File: config.mk
export PLATFORM = asap7
export DESIGN_NAME = seq_bit_serializer
export DESIGN_NICKNAME = d
export VERILOG_FILES = /design/src/rtl/seq_det_pkg.sv /design/src/rtl/seq_shift_reg.sv /design/src/rtl/seq_bit_serializer.sv
export SDC_FILE = /design/constraint.sdc
export NUM_CORES = 1
export LEC_CHECK = 0
export ABC_AREA = 1
export BUFFER_PORTS_ARGS = -buffer_cell BUFx2_ASAP7_75t_R
export CAP_MARGIN = 40
export CELL_PAD_IN_SITES_DETAIL_PLACEMENT = 1
export CELL_PAD_IN_SITES_GLOBAL_PLACEMENT = 1
export CORE_MARGIN = 1
export CORE_UTILIZATION = 35
export CORNER = BC
export CTS_CLUSTER_SIZE = 40
export DETAILED_ROUTE_END_ITERATION = 8
export PLACE_DENSITY_LB_ADDON = 0.1
export SYNTH_ARGS = -nofsm -noshare
export SYNTH_HDL_FRONTEND = slang
export SYNTH_HIERARCHICAL = 1
export SYNTH_MINIMUM_KEEP_SIZE = 0
export SYNTH_SLANG_ARGS = --single-unit
File: constraint.sdc
# times in ps, capacitances in fF
create_clock -name clk -period 225 [get_ports clk]
set_input_delay 56.25 -clock clk [delete_from_list [all_inputs] [get_ports clk]]
set_output_delay 56.25 -clock clk [all_outputs]
set_load 1 [all_outputs]
File: src/rtl/seq_det_pkg.sv
`default_nettype none
// ============================================================================
// Module   : seq_det_pkg
// Brief    : Shared state encoding and detector pattern for the sequence
//            detector and its serializer feeder.
// Revision : 1.0 - initial release
// ============================================================================
package seq_det_pkg;

  localparam logic [1:0] ST_IDLE   = 2'd0;
  localparam logic [1:0] ST_SHIFT  = 2'd1;
  localparam logic [1:0] ST_PARITY = 2'd2;

  localparam int                 SEQ_LEN     = 5;
  localparam logic [SEQ_LEN-1:0] SEQ_PATTERN = 5'b11010;

  typedef enum logic [1:0] {
    S_IDLE   = ST_IDLE,
    S_SHIFT  = ST_SHIFT,
    S_PARITY = ST_PARITY
  } state_t;

endpackage
`default_nettype wire

File: src/rtl/seq_shift_reg.sv
`default_nettype none
// ============================================================================
// Module   : seq_shift_reg
// Brief    : Loadable shift register presenting one bit of a word per shift.
// Revision : 1.0 - initial release
// ============================================================================
module seq_shift_reg #(
  parameter int WIDTH     = 5,
  parameter bit MSB_FIRST = 1'b1
) (
  input  logic             clk,
  input  logic             rst,
  input  logic             load,
  input  logic             shift,
  input  logic [WIDTH-1:0] din,
  output logic             cur_bit
);

  logic [WIDTH-1:0] sr;

  generate
    if (MSB_FIRST) begin : g_msb_first
      always_ff @(posedge clk) begin
        if (rst)        sr <= '0;
        else if (load)  sr <= din;
        else if (shift) sr <= {sr[WIDTH-2:0], 1'b0};
      end
      assign cur_bit = sr[WIDTH-1];
    end else begin : g_lsb_first
      always_ff @(posedge clk) begin
        if (rst)        sr <= '0;
        else if (load)  sr <= din;
        else if (shift) sr <= {1'b0, sr[WIDTH-1:1]};
      end
      assign cur_bit = sr[0];
    end
  endgenerate

endmodule
`default_nettype wire

File: src/rtl/seq_bit_serializer.sv
`default_nettype none
// ============================================================================
// Module   : seq_bit_serializer
// Brief    : Valid/ready word input, one bit per clock on bit_out with
//            zero-bubble streaming. Define PARITY_EN to append even parity.
// Revision : 1.0 - initial release
// ============================================================================
module seq_bit_serializer
  import seq_det_pkg::*;
#(
  parameter int WIDTH     = 5,
  parameter bit MSB_FIRST = 1'b1
) (
  input  logic             clk,
  input  logic             rst,
  input  logic [WIDTH-1:0] din,
  input  logic             din_valid,
  output logic             din_ready,
  output logic             bit_out,
  output logic             bit_valid,
  output logic             busy
);

  localparam int            CW       = $clog2(WIDTH);
  localparam logic [CW-1:0] LAST_CNT = CW'(WIDTH - 1);

  state_t        state, state_nx;
  logic [CW-1:0] count;
  logic          cur_bit;
  logic          accept;
  logic          shift_en;
  logic          last_bit;
  logic          parity_bit;

`ifdef PARITY_EN
  assign last_bit = (state == S_PARITY);

  always_ff @(posedge clk) begin
    if (rst)         parity_bit <= 1'b0;
    else if (accept) parity_bit <= ^din;
  end
`else
  assign last_bit   = (state == S_SHIFT) && (count == '0);
  assign parity_bit = 1'b0;
`endif

  assign din_ready = !rst && ((state == S_IDLE) || last_bit);
  assign accept    = din_valid && din_ready;
  assign shift_en  = (state == S_SHIFT) && (count != '0);

  seq_shift_reg #(
    .WIDTH     (WIDTH),
    .MSB_FIRST (MSB_FIRST)
  ) u_shift (
    .clk     (clk),
    .rst     (rst),
    .load    (accept),
    .shift   (shift_en),
    .din     (din),
    .cur_bit (cur_bit)
  );

  always_ff @(posedge clk) begin
    if (rst) begin
      state <= S_IDLE;
      count <= '0;
    end else begin
      state <= state_nx;
      if (accept)        count <= LAST_CNT;
      else if (shift_en) count <= count - CW'(1);
    end
  end

  always_comb begin
    state_nx = S_IDLE;
    case (state)
      S_IDLE:   state_nx = accept ? S_SHIFT : S_IDLE;
      S_SHIFT: begin
        if (count != '0) state_nx = S_SHIFT;
`ifdef PARITY_EN
        else             state_nx = S_PARITY;
`else
        else             state_nx = accept ? S_SHIFT : S_IDLE;
`endif
      end
      S_PARITY: state_nx = accept ? S_SHIFT : S_IDLE;
      default:  state_nx = S_IDLE;
    endcase
  end

  // Outputs decode straight from state so the first bit shows one cycle after accept.
  always_comb begin
    bit_out   = 1'b0;
    bit_valid = 1'b0;
    case (state)
      S_SHIFT: begin
        bit_out   = cur_bit;
        bit_valid = 1'b1;
      end
      S_PARITY: begin
        bit_out   = parity_bit;
        bit_valid = 1'b1;
      end
      default: ;
    endcase
  end

  assign busy = (state != S_IDLE);

endmodule
`default_nettype wire

==> results.cfg <==
[global_route]
grt_max_degree = 10
grt_pass1_wl_um = 206
overflow = 0
grtUsageTotal = 0.0389
grt_pass1_vias = 570

[worst_setup_path]
required_ps = 169
r2r-start = count[1]
rr_endpoint = u_shift/sr[4]
r2r_cells = 8
path_class = reg2out
crit_fanout = 4
reg2reg_slack_ps = 46
critPathArrivalTime_ps = 149
crit_path_end_kind = output pin
cp-start-kind = register

[detailed_routing]
drt-m2-wl_um = 50
drt-pass1-iter-count = 2
ant_nets = 0
vias = 514
wl_um = 116
drt_iter0_markers = 7
topRoutingLayerUsed = M5
drc = 0
wl_per_cell_um = 1.03
wl_m3_um = 45
via_per_inst = 4.55
m4_wirelength_um = 13

[min_path]
holdPathEnd = u_shift/sr[2]
hold_class = in2reg
min_delay_path_depth = 2
hp-start = rst

[timing]
tightestPinTransition_ps = 44.9
grt_setup_unrepaired = false
final_period_minus_worst_setup_slack_ps = 206
setup_viol_count_final = 0
max_freq_ghz = 4.86
drv_slew = 0
finalCritPeriodShare = 0.914
hold_viol = 0
clock_skew_ps = 0.816
fin_setup_tns_ps = 0
relSlewSlack = 0.860

[clocking]
cts_sinks = 9
clk_latency_ps = 28
clockBufferDepth = 2
cts-root-buf = BUFx2
h-tree-depth = 1
cts_tree = done
cts_hold_buffers = 0
cts_buffers = 3
cts_resized = 0
clkTransAtPathRegs_ps = 14
cts_setup_buffers = 0

[floorplanning]
die_w_um = 6.76
fp.dieH_um = 6.76
fp.coreArea_um2 = 21.6
ios = 12
core.rowCount = 17
start_util = 0.367
die-area_um2 = 45.6

[layout]
area_growth_pct = 24.9
nNetsFinal = 88
diodes = 0
n_fill_cell = 166
layout-drive-gt1-share = 0.392
fin_util = 0.458

[synthesis]
synthArstFlopShare = 0
synthFlopType = DFFHQNx1
yosysTopAreaCell = DFFHQNx1
yosysWarnings = 33
syn_area_um2 = 7.92
ys_seq_elements = 9
ys_types = 19
ys_top_cells_by_area = DFFHQNx1 33%, NOR2x1 11%, OAI21x1 10%, AOI21x1 7.4%, NAND2x1 6.6%
syn_inst = 65
synth_most_common_cell = NOR2x1
yosys.area.top_type_share = 0.331
synth_common_cells = 10 x NOR2x1, 9 x DFFHQNx1, 9 x INVx1, 7 x OAI21x1, 6 x NAND2x1
avgSynthCellArea_um2 = 0.122
yosysSeqAreaShare = 0.331
syn_nets = 73

[power]
power.leakage_nw = 5.56
powerDensity_nw_per_um2 = 14800
vdd_drop_max_mv = 3.44

[placement]
gp_congestion = 0.492
dp_hpwl_um = 95.8
port_buffers = 11

[flow_run]
cap_violations = 0

[status]
status = finished clean
[where the power goes]
group / switching, W / total [W] / internal, W / leakage [nW]
Sequential: 0.00000277 / 0.0000671 / 0.0000644 / 1.47
Clock: 0.0000220 / 0.0000455 / 0.0000235 / 0.174
Combinational: 0.0000195 / 0.0000335 / 0.0000140 / 3.92
Total: 0.0000443 / 0.000146 / 0.000102 / 5.56
[critical path, stage by stage (launching register included)]
cell,delay (ps)
DFFHQNx1,53
NAND2x2,17
OAI21x1,11
NAND2x1,17
INVx1,8
BUFx2,14
[worst max-delay path by stage]
stage / startpoint / to / slack (ps) / cells after the start
global placement: rst / u_shift/sr[1] / 17 / 8
finish: count[1] / din_ready / 19 / 5
global route: count[1] / din_ready / 11 / 5
detailed placement: rst / u_shift/sr[4] / 16 / 8
floorplan: count[0] / u_shift/sr[1] / 33 / 9
CTS: count[1] / din_ready / 18 / 5
[per-stage QoR]
stage	area [um2]	instances	total power, W	hold WS, ps	worst slack (ps)
finish	9.89	113	0.000146	40.5	19.4
global placement	9.59	109	0.000103	47.2	17.2
floorplan	7.92	65	0.0000970	45.9	33.3
global route	9.89	113	0.000151	39.6	10.9
detailed placement	9.59	109	0.000103	47.7	16.0
CTS	9.89	113	0.000148	39.9	18.1
[cells by family after synthesis]
family / count (synthesis) / share of synthesized area
compound gates: 15 / 0.221
flops: 9 / 0.331
simple gates: 24 / 0.289
xor+xnor: 2 / 0.0405
buf+inv: 15 / 0.118
[per-layer routing]
layer  track usage  vias to the layer above
M1               -                      224
M2          0.0724                      263
M3          0.0659                       19
M4          0.0308                        8
M5          0.0256                        0
M6               0                        0
M7               0                        -
[layout by cell type (no fill, tap or decap), types with 2 or more instances in the layout]
| cell type | Yosys | routed |
|---|---|---|
| BUFx2 | 2 | 15 |
| NOR2x1 | 10 | 10 |
| INVx1 | 9 | 9 |
| DFFHQNx1 | 9 | 9 |
| OAI21x1 | 7 | 7 |
| NAND2x1 | 6 | 6 |
| AND2x2 | 5 | 5 |
| AOI21x1 | 5 | 5 |
| OA21x2 | 2 | 2 |
| BUFx3 | 0 | 2 |
[area by class of cell]
| class | instances | area (um2) | share of cell area |
|---|---|---|---|
| Multi-Input combinational cell | 41 | 4.36 | 0.441 |
| Timing Repair Buffer | 13 | 0.977 | 0.0988 |
| Clock buffer | 4 | 0.292 | 0.0295 |
| Inverter | 12 | 0.642 | 0.0649 |
| Sequential cell | 9 | 2.62 | 0.265 |
| Tap cell | 34 | 0.991 | 0.100 |
[flip-flops by register name, indices dropped and copies added (netlist names)]
register	cells
u_shift/sr	5
count	3
state	1
No activity file was read; power rests on OpenSTA's default activity.
